## src/rtl/debounce_pkg.sv

```systemverilog
// Shared constants for the push-button debouncer: FSM state encoding
// and default timing for the 27 MHz board oscillator.
// Imported by button_debouncer; sync_ff is standalone and needs nothing here.
package debounce_pkg;

    localparam int CLK_HZ              = 27_000_000;
    localparam int DEBOUNCE_MS         = 10;
    localparam int LONG_MS             = 1000;
    localparam int DEF_DEBOUNCE_CYCLES = (CLK_HZ / 1000) * DEBOUNCE_MS;  // 270000
    localparam int DEF_LONG_CYCLES     = (CLK_HZ / 1000) * LONG_MS;      // 27000000

    localparam logic [2:0] ST_IDLE         = 3'd0;
    localparam logic [2:0] ST_PRESS_WAIT   = 3'd1;
    localparam logic [2:0] ST_PRESSED      = 3'd2;
    localparam logic [2:0] ST_LONG_HELD    = 3'd3;
    localparam logic [2:0] ST_RELEASE_WAIT = 3'd4;

    typedef enum logic [2:0] {
        IDLE         = ST_IDLE,
        PRESS_WAIT   = ST_PRESS_WAIT,
        PRESSED      = ST_PRESSED,
        LONG_HELD    = ST_LONG_HELD,
        RELEASE_WAIT = ST_RELEASE_WAIT
    } state_t;

endpackage

```

## src/rtl/sync_ff.sv

```systemverilog
// Purpose: STAGES-deep flop chain bringing an asynchronous bit into clk.
// Latency: STAGES cycles from d to q.
// Ports: clk, rst_n (async active-low), d (async input), q (synchronised output).
module sync_ff #(
    parameter int   STAGES  = 2,
    parameter logic RST_VAL = 1'b0
) (
    input  logic clk,
    input  logic rst_n,
    input  logic d,
    output logic q
);

    logic [STAGES-1:0] r_chain;

    always_ff @(posedge clk or negedge rst_n) begin
        if (!rst_n) begin
            r_chain <= {STAGES{RST_VAL}};
        end else begin
            r_chain <= {r_chain[STAGES-2:0], d};
        end
    end

    assign q = r_chain[STAGES-1];

endmodule

```

## src/rtl/button_debouncer.sv

```systemverilog
// Purpose: turns a raw active-low button into a debounced level plus
//   press / release / long-press single-cycle strobes.
// Ports: clk, rst_n (async active-low), btn_n (raw, async, 0 = pressed),
//   btn_level, press_pulse, release_pulse, long_press_pulse (all registered).
module button_debouncer
    import debounce_pkg::*;
#(
    parameter int SYNC_STAGES     = 2,
    parameter int DEBOUNCE_CYCLES = DEF_DEBOUNCE_CYCLES,
    parameter int LONG_CYCLES     = DEF_LONG_CYCLES
) (
    input  logic clk,
    input  logic rst_n,
    input  logic btn_n,
    output logic btn_level,
    output logic press_pulse,
    output logic release_pulse,
    output logic long_press_pulse
);

    localparam int              CW        = $clog2(LONG_CYCLES + 1);
    localparam logic [CW-1:0]   DEB_LAST  = CW'(DEBOUNCE_CYCLES - 1);
    localparam logic [CW-1:0]   LONG_LAST = CW'(LONG_CYCLES - 1);

    logic w_sync_q;
    logic w_btn_s;

    state_t        r_state, w_state_nxt;
    logic [CW-1:0] r_deb_cnt, w_deb_nxt;
    logic [CW-1:0] r_hold_cnt, w_hold_nxt;
    logic          r_long_flag, w_long_flag_nxt;
    logic          w_press_evt, w_release_evt, w_long_evt;
    logic          r_press_q, r_release_q, r_long_q;
    logic          r_level, r_press, r_release, r_long;
    logic [CW-1:0] w_deb_inc, w_hold_inc;

    // Resets to 1 so a button held through reset still reads as released.
    sync_ff #(
        .STAGES  (SYNC_STAGES),
        .RST_VAL (1'b1)
    ) u_sync (
        .clk   (clk),
        .rst_n (rst_n),
        .d     (btn_n),
        .q     (w_sync_q)
    );

    assign w_btn_s = ~w_sync_q;

    // Saturating increments: counters never wrap.
    assign w_deb_inc  = (r_deb_cnt  == '1) ? r_deb_cnt  : r_deb_cnt  + CW'(1);
    assign w_hold_inc = (r_hold_cnt == '1) ? r_hold_cnt : r_hold_cnt + CW'(1);

    always_ff @(posedge clk or negedge rst_n) begin
        if (!rst_n) begin
            r_state     <= IDLE;
            r_deb_cnt   <= '0;
            r_hold_cnt  <= '0;
            r_long_flag <= 1'b0;
        end else begin
            r_state     <= w_state_nxt;
            r_deb_cnt   <= w_deb_nxt;
            r_hold_cnt  <= w_hold_nxt;
            r_long_flag <= w_long_flag_nxt;
        end
    end

    always_comb begin
        w_state_nxt     = r_state;
        w_deb_nxt       = r_deb_cnt;
        w_hold_nxt      = r_hold_cnt;
        w_long_flag_nxt = r_long_flag;
        w_press_evt     = 1'b0;
        w_release_evt   = 1'b0;
        w_long_evt      = 1'b0;
        case (r_state)
            IDLE: begin
                if (w_btn_s) begin
                    w_state_nxt = PRESS_WAIT;
                    w_deb_nxt   = '0;
                end
            end
            PRESS_WAIT: begin
                if (!w_btn_s) begin
                    w_state_nxt = IDLE;
                end else if (r_deb_cnt == DEB_LAST) begin
                    w_state_nxt = PRESSED;
                    w_hold_nxt  = '0;
                    w_press_evt = 1'b1;
                end else begin
                    w_deb_nxt = w_deb_inc;
                end
            end
            PRESSED: begin
                if (!w_btn_s) begin
                    w_state_nxt     = RELEASE_WAIT;
                    w_deb_nxt       = '0;
                    w_long_flag_nxt = 1'b0;
                end else if (r_hold_cnt == LONG_LAST) begin
                    w_state_nxt = LONG_HELD;
                    w_long_evt  = 1'b1;
                end else begin
                    w_hold_nxt = w_hold_inc;
                end
            end
            LONG_HELD: begin
                if (!w_btn_s) begin
                    w_state_nxt     = RELEASE_WAIT;
                    w_deb_nxt       = '0;
                    w_long_flag_nxt = 1'b1;
                end
            end
            RELEASE_WAIT: begin
                // Glitch back to pressed keeps hold_cnt, so the long press
                // is neither restarted nor fired a second time.
                if (w_btn_s) begin
                    w_state_nxt = r_long_flag ? LONG_HELD : PRESSED;
                end else if (r_deb_cnt == DEB_LAST) begin
                    w_state_nxt   = IDLE;
                    w_release_evt = 1'b1;
                end else begin
                    w_deb_nxt = w_deb_inc;
                end
            end
            default: begin
                w_state_nxt = IDLE;
            end
        endcase
    end

    // Events are staged twice so strobes appear on the cycle after the
    // state transition has been registered, giving the documented
    // SYNC_STAGES + DEBOUNCE_CYCLES + 1 press/release latency.
    always_ff @(posedge clk or negedge rst_n) begin
        if (!rst_n) begin
            r_press_q   <= 1'b0;
            r_release_q <= 1'b0;
            r_long_q    <= 1'b0;
            r_press     <= 1'b0;
            r_release   <= 1'b0;
            r_long      <= 1'b0;
            r_level     <= 1'b0;
        end else begin
            r_press_q   <= w_press_evt;
            r_release_q <= w_release_evt;
            r_long_q    <= w_long_evt;
            r_press     <= r_press_q;
            r_release   <= r_release_q;
            r_long      <= r_long_q;
            if (r_press_q) begin
                r_level <= 1'b1;
            end else if (r_release_q) begin
                r_level <= 1'b0;
            end
        end
    end

    assign btn_level        = r_level;
    assign press_pulse      = r_press;
    assign release_pulse    = r_release;
    assign long_press_pulse = r_long;

endmodule

```

## config.mk

```make
export PLATFORM = asap7
export DESIGN_NAME = button_debouncer
export DESIGN_NICKNAME = d
export VERILOG_FILES = /design/src/rtl/debounce_pkg.sv /design/src/rtl/sync_ff.sv /design/src/rtl/button_debouncer.sv
export SDC_FILE = /design/constraint.sdc
export NUM_CORES = 1
export LEC_CHECK = 0
export ABC_AREA = 1
export BUFFER_PORTS_ARGS = -buffer_cell BUFx2_ASAP7_75t_R
export CORE_ASPECT_RATIO = 0.8
export CORE_MARGIN = 2
export CORE_UTILIZATION = 58
export CORNER = BC
export CTS_CLUSTER_DIAMETER = 25
export DETAILED_ROUTE_END_ITERATION = 6
export PLACE_DENSITY = 0.76
export SYNTH_ARGS = -nofsm -noshare
export SYNTH_HDL_FRONTEND = slang
export SYNTH_SLANG_ARGS = --single-unit
```

## constraint.sdc

```tcl
# times in ps, capacitances in fF
create_clock -name clk -period 220 [get_ports clk]
set_input_delay 0 -clock clk [delete_from_list [all_inputs] [get_ports clk]]
set_output_delay 0 -clock clk [all_outputs]
set_load 5 [all_outputs]
```

## asap7_excerpts/config.mk

```make
# Some lines of asap7/config.mk
# A value set with ?= is a default, which the design's own settings replace.
export DONT_USE_CELLS          = *x1p*_ASAP7* *xp*_ASAP7*
export DONT_USE_CELLS          += SDF* ICG*
export MIN_ROUTING_LAYER       ?= M2
export MIN_CLK_ROUTING_LAYER   ?= M4
export MAX_ROUTING_LAYER       ?= M7
```

## asap7_excerpts/tech.lef

```lef
# Some lines of asap7/lef/asap7_tech_1x_201209.lef
LAYER M1
  TYPE ROUTING ;
  DIRECTION VERTICAL ;
  PITCH 0.036 ;
  WIDTH 0.018 ;
END M1
LAYER M2
  TYPE ROUTING ;
  DIRECTION HORIZONTAL ;
  WIDTH 0.018 ;
  PITCH 0.045 0.036 ;
END M2
LAYER M3
  TYPE ROUTING ;
  DIRECTION VERTICAL ;
  PITCH 0.036 ;
  WIDTH 0.018 ;
END M3
LAYER M4
  TYPE ROUTING ;
  DIRECTION HORIZONTAL ;
  PITCH 0.048 ;
  WIDTH 0.024 ;
END M4
LAYER M5
  TYPE ROUTING ;
  DIRECTION VERTICAL ;
  PITCH 0.048 ;
  WIDTH 0.024 ;
END M5
LAYER M6
  TYPE ROUTING ;
  DIRECTION HORIZONTAL ;
  PITCH 0.064 ;
  WIDTH 0.032 ;
END M6
LAYER M7
  TYPE ROUTING ;
  DIRECTION VERTICAL ;
  PITCH 0.064 ;
  WIDTH 0.032 ;
  TYPE ROUTING ;
  DIRECTION VERTICAL ;
END M7
# Some lines of asap7/lef/asap7sc7p5t_28_R_1x_220121a.lef
SITE asap7sc7p5t
  CLASS CORE ;
  SIZE 0.054 BY 0.270 ;
END asap7sc7p5t
```

## asap7_excerpts/setRC.tcl

```tcl
# Some lines of asap7/setRC.tcl
# kohm/um and fF/um, for estimates until the routed wires are extracted.
set_layer_rc -layer M2 -resistance 4.62311E-02 -capacitance 1.84542E-01
set_layer_rc -layer M3 -resistance 3.63251E-02 -capacitance 1.53955E-01
set_layer_rc -layer M4 -resistance 2.03083E-02 -capacitance 1.89434E-01
set_layer_rc -layer M5 -resistance 1.93005E-02 -capacitance 1.71593E-01
set_layer_rc -layer M6 -resistance 1.18619E-02 -capacitance 1.76146E-01
set_layer_rc -layer M7 -resistance 1.25311E-02 -capacitance 1.47030E-01
set_wire_rc -signal -resistance 3.23151E-02 -capacitance 1.73323E-01
set_wire_rc -clock -resistance 5.13971E-02 -capacitance 1.44549E-01
```

## asap7_excerpts/cells.lib

```liberty
/* An excerpt, not the whole library; the values are those that the flow read. It holds, for a
   selection of cell families, the type with the most total area after synthesis of run 1. It also
   covers part of the worst setup path after layout of run 1. Some of that path's arcs have their
   delay table, with only the index points near the path's slews and loads. Units and nominal
   conditions, the same in each file, are given once. Everything else is left out. */
/* asap7/lib/NLDM/asap7sc7p5t_INVBUF_RVT_FF_nldm_220122.lib.gz */
library (asap7sc7p5t_INVBUF_RVT_FF_nldm_211120) {
  delay_model : table_lookup;
  capacitive_load_unit (1,ff);
  leakage_power_unit : "1pW";
  time_unit : "1ps";
  voltage_unit : "1V";
  nom_temperature : 0;
  nom_voltage : 0.77;
  operating_conditions (PVT_0P77V_0C) {
    process : 1;
    temperature : 0;
    voltage : 0.77;
  }
  lu_table_template (delay_template_7x7_x1) {
    variable_1 : input_net_transition;
    variable_2 : total_output_net_capacitance;
  }
  cell (BUFx6f_ASAP7_75t_R) {
    area : 0.1458;
    pin (Y) {
      direction : output;
      function : "A";
      timing () {
        related_pin : "A";
        timing_sense : positive_unate;
        timing_type : combinational;
        cell_rise (delay_template_7x7_x1) {
          index_1 ("20, 40");
          index_2 ("11.52, 23.04");
          values ( \
            "19.9247, 25.3504", \
            "23.5191, 28.9429" \
          );
        }
      }
    }
    pin (A) {
      direction : input;
      capacitance : 1.33316;
    }
  }
  cell (INVx1_ASAP7_75t_R) {
    area : 0.04374;
    leakage_power () {
      value : 32.6162;
    }
    pin (Y) {
      direction : output;
      function : "!A";
    }
    pin (A) {
      direction : input;
      capacitance : 0.683716;
    }
  }
}
/* asap7/lib/NLDM/asap7sc7p5t_OA_RVT_FF_nldm_211120.lib.gz */
library (asap7sc7p5t_OA_RVT_FF_nldm_211120) {
  lu_table_template (delay_template_7x7_x1) {
    variable_1 : input_net_transition;
    variable_2 : total_output_net_capacitance;
  }
  cell (OAI21x1_ASAP7_75t_R) {
    area : 0.11664;
    leakage_power () {
      value : 91.5746;
    }
    pin (Y) {
      direction : output;
      function : "(!A1 * !A2) + (!B)";
      timing () {
        related_pin : "A2";
        timing_sense : negative_unate;
        timing_type : combinational;
        cell_rise (delay_template_7x7_x1) {
          index_1 ("10, 20, 40");
          index_2 ("2.88, 5.76");
          values ( \
            "14.4116, 21.754", \
            "16.8088, 24.1873", \
            "20.5735, 28.794" \
          );
        }
      }
    }
    pin (A1) {
      direction : input;
      capacitance : 1.23921;
    }
    pin (A2) {
      direction : input;
      capacitance : 1.07892;
    }
    pin (B) {
      direction : input;
      capacitance : 1.37889;
    }
  }
}
/* asap7/lib/NLDM/asap7sc7p5t_SIMPLE_RVT_FF_nldm_211120.lib.gz */
library (asap7sc7p5t_SIMPLE_RVT_FF_nldm_250407) {
  lu_table_template (delay_template_7x7) {
    variable_1 : input_net_transition;
    variable_2 : total_output_net_capacitance;
  }
  cell (NAND2x1_ASAP7_75t_R) {
    area : 0.08748;
    cell_leakage_power : 73.0228;
    leakage_power () {
      value : 73.0228;
    }
    pin (Y) {
      direction : output;
      function : "(!A) + (!B)";
    }
    pin (A) {
      direction : input;
      capacitance : 1.07898;
    }
    pin (B) {
      direction : input;
      capacitance : 1.08055;
    }
  }
  cell (NAND3x1_ASAP7_75t_R) {
    area : 0.16038;
    pin (Y) {
      direction : output;
      function : "(!A) + (!B) + (!C)";
      timing () {
        related_pin : "A";
        timing_sense : negative_unate;
        timing_type : combinational;
        cell_fall (delay_template_7x7) {
          index_1 ("10, 20, 40, 80");
          index_2 ("1.44, 2.88");
          values ( \
            "8.26124, 11.1899", \
            "10.0802, 13.7999", \
            "12.2122, 17.1297", \
            "14.3088, 20.8648" \
          );
        }
      }
    }
    pin (A) {
      direction : input;
      capacitance : 1.42068;
    }
    pin (B) {
      direction : input;
      capacitance : 1.38196;
    }
    pin (C) {
      direction : input;
      capacitance : 1.33341;
    }
  }
  cell (NOR2x1_ASAP7_75t_R) {
    area : 0.08748;
    cell_leakage_power : 45.8729;
    leakage_power () {
      value : 45.8729;
    }
    pin (Y) {
      direction : output;
      function : "(!A * !B)";
      timing () {
        related_pin : "A";
        timing_sense : negative_unate;
        timing_type : combinational;
        cell_fall (delay_template_7x7) {
          index_1 ("10, 20");
          index_2 ("1.44, 2.88, 5.76");
          values ( \
            "10.2766, 13.7406, 20.5226", \
            "13.0528, 16.8839, 23.7075" \
          );
        }
      }
    }
    pin (A) {
      direction : input;
      capacitance : 1.08944;
    }
    pin (B) {
      direction : input;
      capacitance : 1.10419;
    }
  }
}
/* asap7/lib/NLDM/asap7sc7p5t_SEQ_RVT_FF_nldm_220123.lib */
library (asap7sc7p5t_SEQ_RVT_FF_nldm_220123) {
  lu_table_template (delay_template_7x7) {
    variable_1 : input_net_transition;
    variable_2 : total_output_net_capacitance;
  }
  cell (DFFASRHQNx1_ASAP7_75t_R) {
    area : 0.37908;
    leakage_power () {
      value : 190.671;
    }
    pin (QN) {
      direction : output;
      function : "IQN";
      timing () {
        related_pin : "CLK";
        timing_sense : non_unate;
        timing_type : rising_edge;
        cell_rise (delay_template_7x7) {
          index_1 ("5, 10, 20");
          index_2 ("2.88, 5.76");
          values ( \
            "46.3054, 55.9834", \
            "47.8334, 57.5094", \
            "50.5411, 60.2201" \
          );
        }
      }
    }
    pin (CLK) {
      direction : input;
      capacitance : 0.503152;
    }
    pin (D) {
      direction : input;
      capacitance : 0.623429;
    }
    pin (RESETN) {
      direction : input;
      capacitance : 0.802909;
    }
    pin (SETN) {
      direction : input;
      capacitance : 1.16446;
    }
    ff (IQN,IQNN) {
      clear : "!SETN";
      clocked_on : "CLK";
      next_state : "!D";
      preset : "!RESETN";
    }
  }
}
```

# --- Word level (Yosys, flattened, before mapping) ---
# Index checks and enable logic that the tools add are counted.
# W data, S select, Z words.
word_totals:
  mem_count: 0
  latch_bits: 0
  romBits: 0
  regBits: 63
  ram_bits: 0
classes:
  muxes: 36
  n_reduce_logical: 10
  bitwise_logic: 0
  shifts: 0
  div_mod_pow: 0
  add_sub_neg: 2
  eq_ne: 21
  n_lt_le_gt_ge: 0
  n_mul: 0
op_table:
  columns: ["cell", "count"]
  rows:
  - ["$mux W25", 11]
  - ["$pmux W25 S4", 1]
  - ["$eq A25 B25 Y1 const B", 3]
  - ["$add A25 B1 Y25 const B", 2]
  - ["$pmux W25 S2", 1]
  - ["$eq A25 B19 Y1 const B", 1]
  - ["$mux W3", 8]
  - ["$pmux W3 S5", 1]
  - ["$mux W1", 13]
  - ["$ne A2 B2 Y1 const B", 6]
  - ["$reduce_and A5 Y1", 2]
  - ["$ne A2 B1 Y1 const B", 4]
  - ["$eq A3 B2 Y1 const B", 2]
  - ["$ne A3 B2 Y1 const B", 2]
  - ["$reduce_and A6 Y1", 1]
  - ["$reduce_bool A2 Y1", 3]
  - ["$reduce_bool A4 Y1", 1]
  - ["$eq A3 B1 Y1 const B", 1]
  - ["$eq A3 B3 Y1 const B", 1]
  - ["$logic_not A3 Y1", 1]
  - ["$ne A3 B3 Y1 const B", 1]
  - ["$reduce_and A3 Y1", 1]
  - ["$pmux W1 S2", 1]
  - ["$reduce_or A2 Y1", 1]

# --- Depth between registers and ports, before layout ---
# Gate-level depths: netlist of run 1.
depth:
  word_depth: 5
  depth_mapped: 12
  depth_no_buf: 10

# --- Modules after synthesis ---
# From an unflattened synthesis of run 1, not the netlist that was laid out.
hier_totals:
  cells_unflattened: 633
  hier_area_um2: 78.557
by_module_without_submodules:
  columns: ["mod", "instances", "cells_per_inst", "area_per_inst_um2", "seq_area_each_um2"]
  rows:
  - ["button_debouncer", 1, 628, 77.609, 23.124]
  - ["sync_ff", 1, 5, 0.948, 0.758]

# --- Worst setup path before layout of run 1 ---
# OpenSTA, ideal clock, no wires.
synth_path:
  kind: "register to register"
  start: "reg r_deb_cnt[0]"
  end: "reg r_deb_cnt[16]"
  required_ps: 205.0
  slack_ps: -16.5
  setup_ps: 15.0
  arrival_time_ps: 221.6
  stages_incl_launch_ff: 11
  path_buffers: 2
  synth_period_minus_slack_ps: 236.5
  cell_sequence: "DFFASRHQNx1 -> NOR2x2 -> NAND2x2 -> NOR2x2 -> NAND2x2 -> NOR3x1 -> OAI21x1 -> BUFx6f -> BUFx12f -> NAND3x1 -> NAND2x2"
synth_via:
  elab_chain_len: 5
  word_cells_on_any_way: 8
synth_lines:
  columns: ["item", "line_no", "rtl"]
  rows:
  - ["start: declaration", "button_debouncer.sv:29", "logic [CW-1:0] r_deb_cnt, w_deb_nxt;"]
  - ["start signal: assignment", "button_debouncer.sv:62", "r_deb_cnt <= w_deb_nxt;"]
  - ["$add A25 B1 Y25 / $eq A25 B25 Y1 (equally long branches)", "button_debouncer.sv:51", "assign w_deb_inc = (r_deb_cnt == '1) ? r_deb_cnt : r_deb_cnt + CW'(1);"]
  - ["$mux W25", "button_debouncer.sv:51", null]
  - ["$mux W25 (*)", "button_debouncer.sv:86, button_debouncer.sv:118", null]
  - ["$mux W25 (on tied branches)", "button_debouncer.sv:84, button_debouncer.sv:116", null]
  - ["$pmux W25 S4 (*)", "button_debouncer.sv:76", "case (r_state)"]
# Mark *: on every way between the ends. The rest lies on a longest branch, timed or not. The select of a mux whose other input is x is not followed.
# A chain may end at the register's enable or synchronous reset.

# --- Worst setup path in the final report of run 1 ---
layout_path:
  start: "reg r_deb_cnt[20]"
  end: "reg r_deb_cnt[8]"
layout_via:
  elab_chain_len: 5
  word_cells_on_any_way: 7
layout_lines:
  columns: ["item", "line_no"]
  rows:
  - ["$eq A25 B25 Y1", "button_debouncer.sv:51"]
  - ["$mux W25", "button_debouncer.sv:51"]
  - ["$mux W25 (*)", "button_debouncer.sv:86, button_debouncer.sv:118"]
  - ["$mux W25 (on tied branches)", "button_debouncer.sv:84, button_debouncer.sv:116"]
  - ["$pmux W25 S4 (*)", "button_debouncer.sv:76"]
# Marked as above.

# --- Cells and area after synthesis of run 1, for the excerpt's cell types ---
synth_cell_usage:
  columns: ["cell", "count", "area_um2"]
  rows:
  - ["DFFASRHQNx1", 63, 23.882]
  - ["NAND2x1", 114, 9.973]
  - ["NAND3x1", 62, 9.944]
  - ["OAI21x1", 77, 8.981]
  - ["NOR2x1", 80, 6.998]
  - ["INVx1", 90, 3.937]
  - ["BUFx6f", 12, 1.750]
  - ["other types (24)", 167, 19.202]
  - ["total", 665, 84.666]

# --- Worst setup path after layout of run 1, arc by arc ---
# Extracted parasitics: loads include the wires, and delays are computed at the effective capacitance, not at the whole load.
layout_launch:
  kind: "register to register"
  launch_clk_at_ps: 46.8
layout_path_arcs:
  columns: ["cell", "pins", "edges", "input_wire_delay_ps", "input_slew_ps", "load_cap_fF", "arc_delay_ps", "t_out_ps"]
  rows:
  - ["DFFASRHQNx1", "CLK->QN", "rise->rise", 0.0, 16.5, 3.66, 51.9, 98.6]
  - ["INVx1", "A->Y", "rise->fall", 0.7, 32.9, 3.10, 17.7, 117.0]
  - ["NAND2x1", "A->Y", "fall->rise", 0.2, 22.8, 1.56, 15.7, 132.9]
  - ["NOR2x1", "A->Y", "rise->fall", 0.3, 17.5, 2.99, 16.2, 149.4]
  - ["NAND2x2", "A->Y", "fall->rise", 0.2, 20.7, 4.60, 17.1, 166.7]
  - ["NOR3x1", "B->Y", "rise->fall", 0.7, 21.5, 2.08, 16.5, 183.9]
  - ["OAI21x1", "A2->Y", "fall->rise", 0.2, 23.5, 4.82, 22.4, 206.5]
  - ["BUFx6f", "A->Y", "rise->rise", 0.2, 35.2, 18.02, 22.8, 229.6]
  - ["NAND3x1", "A->Y", "rise->fall", 6.5, 31.2, 2.54, 14.5, 250.6]
  - ["NAND2x2", "B->Y", "fall->rise", 0.4, 21.2, 0.65, 8.8, 259.7]
layout_path_end:
  arrival_time_ps: 259.8
  required_ps: 253.1
  slack_ps: -6.6

==> run_results.csv, run 1 <==
group,metric,value,unit
setup_path,startpoint_type,"flip-flop",
cells_and_area,instances_no_fill,919,
timing,hold_slack,1.337,ps
cells_and_area,n_antenna_cell,0,
cts,cts_tree,"built",
routing,vias,6134,
timing,report.final.slew_viol_count,0,
global_routing,grt_max_degree,31,
die,dieWidth,17.51,microns
cts,clock-sinks,63,
placed_design,post-dp-hpwl,1.224,mm
timing,grt_setup_unrepaired,"yes",
cells_and_area,drive_gt1_frac,0.2711,
routing,wl_per_cell,1.822,microns
routing,drc,0,
timing,min_period,226.6,ps
cts,cts-root-buf,"BUFx4",
timing,setup_viol,16,
die,ios,7,
cells_and_area,area_growth,18.27,%
cts,cts_buffer_depth,2,
cts,clock_latency,47,ps
worst_hold_path,holdCritPathClass,"primary input to async pin",
logic_synthesis,yosysWarnings,1,
setup_path,end_kind,"flip-flop",
cells_and_area,filler_cell_count,698,
timing,slew_headroom,0.6132,
logic_synthesis,netlist_instances,665,
cts,cts_buffers,9,
cells_and_area,fin_nets,839,
run_status,status,"finished with violations",
flow_run,maxCapViolations,0,
placed_design,place_inst,867,
timing,tightestPinTransition,123.8,ps
die,die_h,14.81,microns
timing,hold_viol,0,
global_routing,grt_pass1_wl,2.675,mm
placed_design,numPortBuffers,6,
pwr,powerDensity,14030,nW/um^2
setup_path,crit_required,253,ps
cts,clkTransAtPathRegs,17,ps
global_routing,grt_usage,0.07931,
logic_synthesis,seq_area_frac_synth,0.2821,
timing,max_clock_freq,4412,MHz
timing,fin_ws,-6.636,ps
pwr,p_leak,60.39,nW
timing,tns,-42.01,ps
pwr,peakVddDrop,0.009458,V
logic_synthesis,syn_area_per_cell,0.1273,sq um
setup_path,crit_type,"flip-flop to flip-flop",
pwr,power,1.405,mW
logic_synthesis,ys_types,31,
routing,ant_nets,0,
routing,vias_per_cell,6.675,
cts,cts-htree-levels,3,
logic_synthesis,syn-cell-area,84.67,sq um
placed_design,place.gp.congestion,0.5868,
die,core.rowCount,39,
cells_and_area,final_cell_mix,"NAND2x1 (110), BUFx3 (107), INVx1 (87)",
cells_and_area,final_common_cell,"NAND2x1",
setup_path,critPathMaxFanout,11,
logic_synthesis,synth-seq-cells,63,
timing,clock_skew,3.181,ps
run_status,failed_checks,"setup timing",
die,initial_utilization,0.5980,
die,design.die.area,259.2,sq um
placed_design,placed_area,94.48,sq um
placed_design,place_worst_setup_slack,-0.7333,ps
cells_and_area,final_util,0.7072,
routing,drt_iter0_markers,94,
routing,wl,1.674,mm
global_routing,first_global_vias,5523,
die,fp.coreArea,141.6,sq um
global_routing,overflow,0,
timing,post-route-period-util,1.030,
setup_path,arrival,260,ps
cells_and_area,postLayoutCellArea,100.1,sq um
routing,firstDrtPassIters,4,
-- layout make-up --
cell class	count	area [sq um]	share of cell area
multi-input cells	467	52.24	0.5217
flip-flops and latches	63	23.88	0.2385
repair buffers	140	13.06	0.1305
inverters	92	4.126	0.04121
tie cells	63	2.756	0.02752
well taps	78	2.274	0.02271
clock buffers	14	1.648	0.01645
clock inverters	2	0.1458	0.001456
-- kinds of logic after synthesis --
group	after synthesis	share of synthesized area
simple gates	350	0.4520
buf+inv	134	0.1063
compound gates	114	0.1534
flops	63	0.2821
xor+xnor	3	0.005683
other cells	1	0.0005166
-- layer usage --
metal	routed length, microns	GRT usage	part of all wire
M7	0	0	0
M6	0	0	0
M3	790	0.1523	0.47
M2	686	0.2021	0.41
M5	18	0.01305	0.011
M4	180	0.01823	0.11
-- synthesized netlist by cell type --
cell type,count,share of area
INVx4,1,0.0010
BUFx6f,12,0.021
XNOR2x2,1,0.0019
AND3x1,29,0.030
INVx1,90,0.046
BUFx12f,4,0.012
NOR3x1,14,0.027
AND2x2,15,0.015
BUFx5,1,0.0014
NAND2x1,114,0.12
DFFASRHQNx1,63,0.28
OA211x2,1,0.0014
NAND2x2,26,0.045
AO21x1,7,0.0072
OR4x1,1,0.0012
XOR2x2,2,0.0038
AND4x1,2,0.0024
AOI21x1,19,0.026
NOR2x1,80,0.083
NAND3x1,62,0.12
AOI22x1,1,0.0017
TIEHIx1,1,0.00052
NOR3x2,1,0.0034
BUFx4f,1,0.0014
BUFx2,16,0.014
NOR2x2,6,0.010
OA21x2,9,0.011
BUFx4,1,0.0012
BUFx3,7,0.0072
OAI21x1,77,0.11
INVx2,1,0.00069
-- power by group --
group	internal, mW	switching [mW]
registers	0.295	0.0293
logic	0.239	0.494
clock network	0.184	0.163
-- final timing paths --
| kind | startpoint | end | cells past startpoint | slack [ps] |
|---|---|---|---|---|
| setup / recovery | r_deb_cnt[20] | r_deb_cnt[8] | 9 | -7 |
| hold / removal | rst_n | u_sync.r_chain[0] | 5 | 1 |
| setup reg to reg | r_deb_cnt[20] | r_deb_cnt[8] | 9 | -7 |
| hold reg to reg | r_long_q | long_press_pulse | 1 | 30 |
| max in group asynchronous | rst_n | r_deb_cnt[10] | 5 | 166 |
| min in group clk | btn_n | u_sync.r_chain[0] | 6 | 10 |
-- sequential cells by signal (all words and copies together), names as in the netlist --
register	cells
r_deb_cnt	25
release_pulse	1
long_press_pulse	1
press_pulse	1
r_release_q	1
btn_level	1
r_press_q	1
r_state	3
r_long_q	1
u_sync.r_chain	2
r_hold_cnt	25
r_long_flag	1
-- timing repair --
item / CTS / global route
endpoints found under the setup margin: 24 / 49
gates cloned: 0 / 3
endpoints found under the hold margin: 33 / 0
pin swaps: 0 / 30
gates resized for setup: 0 / 19
hold buffers: 10 / 0
setup buffers: 2 / 21
-- worst max-delay path: stages (launching register included) --
cell and delay [ps]:
DFFASRHQNx1 52, INVx1 18, NAND2x1 16, NOR2x1 16
NAND2x2 17, NOR3x1 17, OAI21x1 22, BUFx6f 23
NAND3x1 14, NAND2x2 9
No activity file was read; power rests on OpenSTA's default activity.
==> run 2, diff against run 1 <==
- PLACE_DENSITY: 0.76 -> 0.9
==> run_results.csv, run 2 (same netlist as run 1, synthesis figures left out) <==
group,metric,value,unit
placed_design,post-dp-hpwl,1.266,mm
cells_and_area,top_regs,"r_deb_cnt x25, r_hold_cnt x25, r_state x3",
global_routing,grt_pass1_wl,2.771,mm
cts,clkTransAtPathRegs,15,ps
timing,clock_skew,2.914,ps
setup_path,end_kind,"flip-flop",
routing,wl_m4,265,microns
placed_design,place.gp.congestion,0.5942,
placed_design,placed_area,94.51,sq um
run_status,failed_checks,"setup timing",
cts,cts_tree,"built",
cells_and_area,filler_cell_count,491,
global_routing,grt_max_degree,30,
pwr,p_sw,0.7174,mW
timing,report.final.slew_viol_count,0,
placed_design,numPortBuffers,6,
worst_hold_path,holdCritPathClass,"primary input to async pin",
die,ios,7,
pwr,clockPowerShare,0.226,
cells_and_area,fin_nets,829,
routing,wl_per_cell,2.124,microns
pwr,p_int,0.7212,mW
cts,clock_latency,47,ps
cts,cts_buffers,9,
pwr,p_seq_frac,0.226,
setup_path,arrival,272,ps
timing,fin_ws,-16.44,ps
die,fp.coreArea,141.6,sq um
die,design.die.area,259.2,sq um
timing,tightestPinTransition,96.16,ps
timing,min_period,236.4,ps
cells_and_area,n_antenna_cell,0,
run_status,status,"finished with violations",
routing,ant_nets,0,
pwr,peakVddDrop,0.008378,V
cts,clock-sinks,63,
die,initial_utilization,0.5980,
global_routing,first_global_vias,5790,
cells_and_area,area_growth,19.17,%
routing,wl,1.929,mm
setup_path,worstReg2RegStart,"r_deb_cnt[16]",
cts,cts_buffer_depth,2,
setup_path,critPathMaxFanout,6,
pwr,p_comb_frac,0.548,
die,core.rowCount,39,
timing,hold_viol,0,
global_routing,grt_usage,0.08169,
setup_path,slowest_stage,"DFFASRHQNx1",
timing,slew_headroom,0.6995,
cts,cts-root-buf,"BUFx4",
routing,wl_m3,1.016,mm
cells_and_area,postLayoutCellArea,100.9,sq um
routing,drt-m2-wl,607,microns
setup_path,startpoint_type,"flip-flop",
die,dieWidth,17.51,microns
cells_and_area,multiInputGateArea,53.49,sq um
pwr,power,1.439,mW
cells_and_area,final_cell_mix,"NAND2x1 (113), BUFx3 (93), INVx1 (86)",
global_routing,overflow,0,
setup_path,path_cells,"NOR2x1 > NAND2x1 > NOR2x1 > NAND2x1 > NOR3x1 > OAI21x1 > BUFx6f > BUFx12f > NAND3x2 > NAND2x2",
timing,tns,-660.6,ps
pwr,powerDensity,14260,nW/um^2
setup_path,crit_required,255,ps
die,die_h,14.81,microns
cts,cts-htree-levels,3,
pwr,p_leak,61.26,nW
cells_and_area,final_common_cell,"NAND2x1",
flow_run,maxCapViolations,0,
timing,post-route-period-util,1.075,
routing,firstDrtPassIters,4,
cells_and_area,drive_gt1_frac,0.2735,
routing,vias,6446,
pwr,sw_frac_of_total,0.4986,
setup_path,critPathLaunch,"r_deb_cnt[16]",
cells_and_area,seq_area,23.88,sq um
routing,drc,0,
setup_path,max_stage_delay,54,ps
routing,vias_per_cell,7.099,
routing,drt_iter0_markers,147,
setup_path,crit_type,"flip-flop to flip-flop",
timing,max_clock_freq,4229,MHz
timing,grt_setup_unrepaired,"yes",
timing,setup_viol,52,
## run 2: final timing paths
check | end | slack [ps] | cells after the start
max in group asynchronous | u_sync.r_chain[0] | 153 | 5
hold / removal | r_deb_cnt[5] | 3 | 5
setup / recovery | r_deb_cnt[11] | -16 | 10
hold reg to reg | long_press_pulse | 31 | 1
min in group clk | u_sync.r_chain[0] | 10 | 6
setup reg to reg | r_deb_cnt[11] | -16 | 10
## run 2: what timing repair did
action / CTS / global route
pin swaps: 2 / 18
cloned: 0 / 3
endpoints found under the setup margin: 24 / 50
hold endpoints to repair: 25 / 0
gates resized for setup: 1 / 25
setup buffers: 2 / 15
hold buffers: 9 / 0
## run 2: cell type report
class,instances,area share
Clock buffer,15,0.01604
Inverter,92,0.04104
Timing Repair Buffer,130,0.1262
Tap cell,78,0.02254
Sequential cell,63,0.2367
Tie cell,63,0.02731
Multi-Input combinational cell,467,0.5302
## run 2: stage by stage
| step | setup WS (ps) | utilization | hold WS (ps) | instances |
|---|---|---|---|---|
| 2_1_floorplan | -11.29 | - | -25.79 | 727 |
| 5_1_grt | -22.29 | 0.7126 | 2.410 | 908 |
| 3_5_place_dp | -5.519 | 0.6675 | 1.286 | 864 |
| 3_3_place_gp | 3.341 | 0.6675 | 1.231 | 864 |
| 4_1_cts | -2.549 | 0.6850 | 1.164 | 890 |
| 6_report | -16.44 | 0.7126 | 3.181 | 908 |
## run 2: layer usage
metal	GRT usage	vias to the layer above	part of all wire
M3	0.1697	559	0.53
M6	0	0	0
M5	0.01656	0	0.020
M7	0	-	0
M2	0.1916	3495	0.31
M4	0.01777	54	0.14
M1	-	2338	-
## run 2: worst max-delay path: cells and delay by family, from the launching register on
family,cells,cell delay [ps]
simple gates,7,109
flops,1,54
compound gates,1,20
buf+inv,2,34
## run 2: power by group through the flow
stage / clock (mW) / combinational, mW / sequential, mW
global route: 0.338 / 0.811 / 0.326
floorplan: 0 / 0.627 / 0.331
global placement: 0 / 0.706 / 0.330
finish: 0.325 / 0.788 / 0.325
CTS: 0.325 / 0.725 / 0.325
detailed placement: 0 / 0.718 / 0.331
==> run 3, diff against run 2 <==
- CELL_PAD_IN_SITES_DETAIL_PLACEMENT: unset -> 1
- CELL_PAD_IN_SITES_GLOBAL_PLACEMENT: unset -> 1
- CORE_UTILIZATION: 58 -> 47
- PLACE_DENSITY: 0.9 -> 0.91
==> run_results.csv, run 3 (same netlist as run 1, synthesis figures left out) <==
group,metric,value,unit
timing,report.final.slew_viol_count,0,
global_routing,grt_pass1_wl,3.406,mm
cells_and_area,final_util,0.5968,
cells_and_area,fin_nets,851,
routing,wl_per_cell,2.749,microns
setup_path,startpoint_type,"flip-flop",
cts,clkTransAtPathRegs,18,ps
pwr,powerDensity,15260,nW/um^2
setup_path,crit_required,254,ps
cells_and_area,drive_gt1_frac,0.2884,
run_status,status,"finished with violations",
cells_and_area,final_cell_mix,"BUFx3 (115), NAND2x1 (111), INVx1 (87)",
cells_and_area,final_common_cell,"BUFx3",
timing,clock_skew,3.534,ps
routing,wl,2.581,mm
timing,grt_setup_unrepaired,"yes",
cts,cts_buffer_depth,2,
die,design.die.area,304.2,sq um
cts,cts-root-buf,"BUFx4",
timing,max_clock_freq,4148,MHz
routing,vias_per_cell,7.424,
global_routing,first_global_vias,6147,
global_routing,grt_max_degree,27,
routing,drt_iter0_markers,108,
timing,tightestPinTransition,88.57,ps
flow_run,maxCapViolations,0,
cts,clock_latency,48,ps
timing,slew_headroom,0.7232,
run_status,failed_checks,"setup timing",
routing,ant_nets,0,
die,initial_utilization,0.4893,
cts,cts_tree,"built",
timing,post-route-period-util,1.096,
cts,clock-sinks,63,
timing,setup_viol,50,
cells_and_area,top_regs,"r_deb_cnt x25, r_hold_cnt x25, r_state x3",
cells_and_area,filler_cell_count,1262,
setup_path,r2r_slack,-21,ps
placed_design,numPortBuffers,6,
cts,cts_buffers,9,
setup_path,critPathMaxFanout,8,
cells_and_area,n_antenna_cell,0,
setup_path,arrival,275,ps
pwr,p_leak,64.33,nW
die,dieWidth,19.01,microns
setup_path,crit_type,"flip-flop to flip-flop",
cts,cts-htree-levels,3,
routing,firstDrtPassIters,4,
global_routing,overflow,0,
routing,drc,0,
global_routing,grt_usage,0.08613,
pwr,peakVddDrop,0.007446,V
placed_design,place.gp.congestion,0.5701,
routing,vias,6971,
die,fp.coreArea,173.0,sq um
die,core.rowCount,43,
setup_path,end_kind,"flip-flop",
die,die_h,16.00,microns
die,ios,7,
worst_hold_path,holdCritPathClass,"primary input to async pin",
placed_design,post-dp-hpwl,1.509,mm
timing,fin_ws,-21.06,ps
timing,tns,-556.1,ps
cells_and_area,area_growth,21.97,%
timing,min_period,241.1,ps
pwr,power,1.576,mW
timing,hold_viol,0,
[run 3: final timing paths]
kind / endpoint / from / cells past startpoint
worst min register to register: u_sync.r_chain[1] / u_sync.r_chain[0] / 1
worst max register to register: r_hold_cnt[16] / r_hold_cnt[9] / 9
max in group asynchronous: u_sync.r_chain[0] / rst_n / 5
worst max-delay path: r_hold_cnt[16] / r_hold_cnt[9] / 9
worst min-delay path: r_deb_cnt[4] / rst_n / 5
min in group clk: u_sync.r_chain[0] / btn_n / 6
[run 3: power breakdown]
part | leakage [nW] | internal (mW) | switching, mW
combinational | 56.0 | 0.264 | 0.547
sequential | 6.38 | 0.295 | 0.0330
clock | 1.95 | 0.265 | 0.171
[run 3: repair_timing]
action,in CTS,in global routing
endpoints found under the hold margin,25,0
pin swaps,1,27
gates cloned,0,4
hold buffers,9,0
resized for setup,2,31
setup endpoints to repair,50,50
setup buffers,6,29
[run 3: routing by layer]
layer | routed length [microns] | GRT usage | part of all wire
M7 | 0 | 0 | 0
M6 | 0 | 0 | 0
M5 | 45 | 0.01365 | 0.017
M4 | 291 | 0.01715 | 0.11
M3 | 1333 | 0.1844 | 0.52
M2 | 910 | 0.1987 | 0.35
[run 3: metrics by stage]
step	hold slack, ps	area [sq um]	worst slack (ps)	std cells
after detailed placement	1.303	94.77	-6.029	875
after global routing	3.395	103.3	-21.32	939
after global placement	1.467	94.77	3.306	875
final	0.3796	103.3	-21.06	939
after CTS	2.155	98.31	-1.897	906
after floorplan	-25.79	87.70	-11.29	727
[run 3: area by class of cell]
type | count | area, sq um | share of cell area
clock buffer | 16 | 2.274 | 0.02202
inverter | 92 | 4.126 | 0.03995
tie | 63 | 2.756 | 0.02668
multi-input combinational | 467 | 53.16 | 0.5148
tap | 86 | 2.508 | 0.02428
timing repair buffer | 152 | 14.57 | 0.1410
sequential | 63 | 23.88 | 0.2313
[run 3: critical path, stage by stage (launching register included)]
cell and delay, ps:
DFFASRHQNx1 57, NOR2x1 23, NAND2x1 19, NOR2x1 15, NAND2x2 16, NOR3x2 14
OAI21x1 24, BUFx6f 23, NAND3x1 10, NAND2x1 15
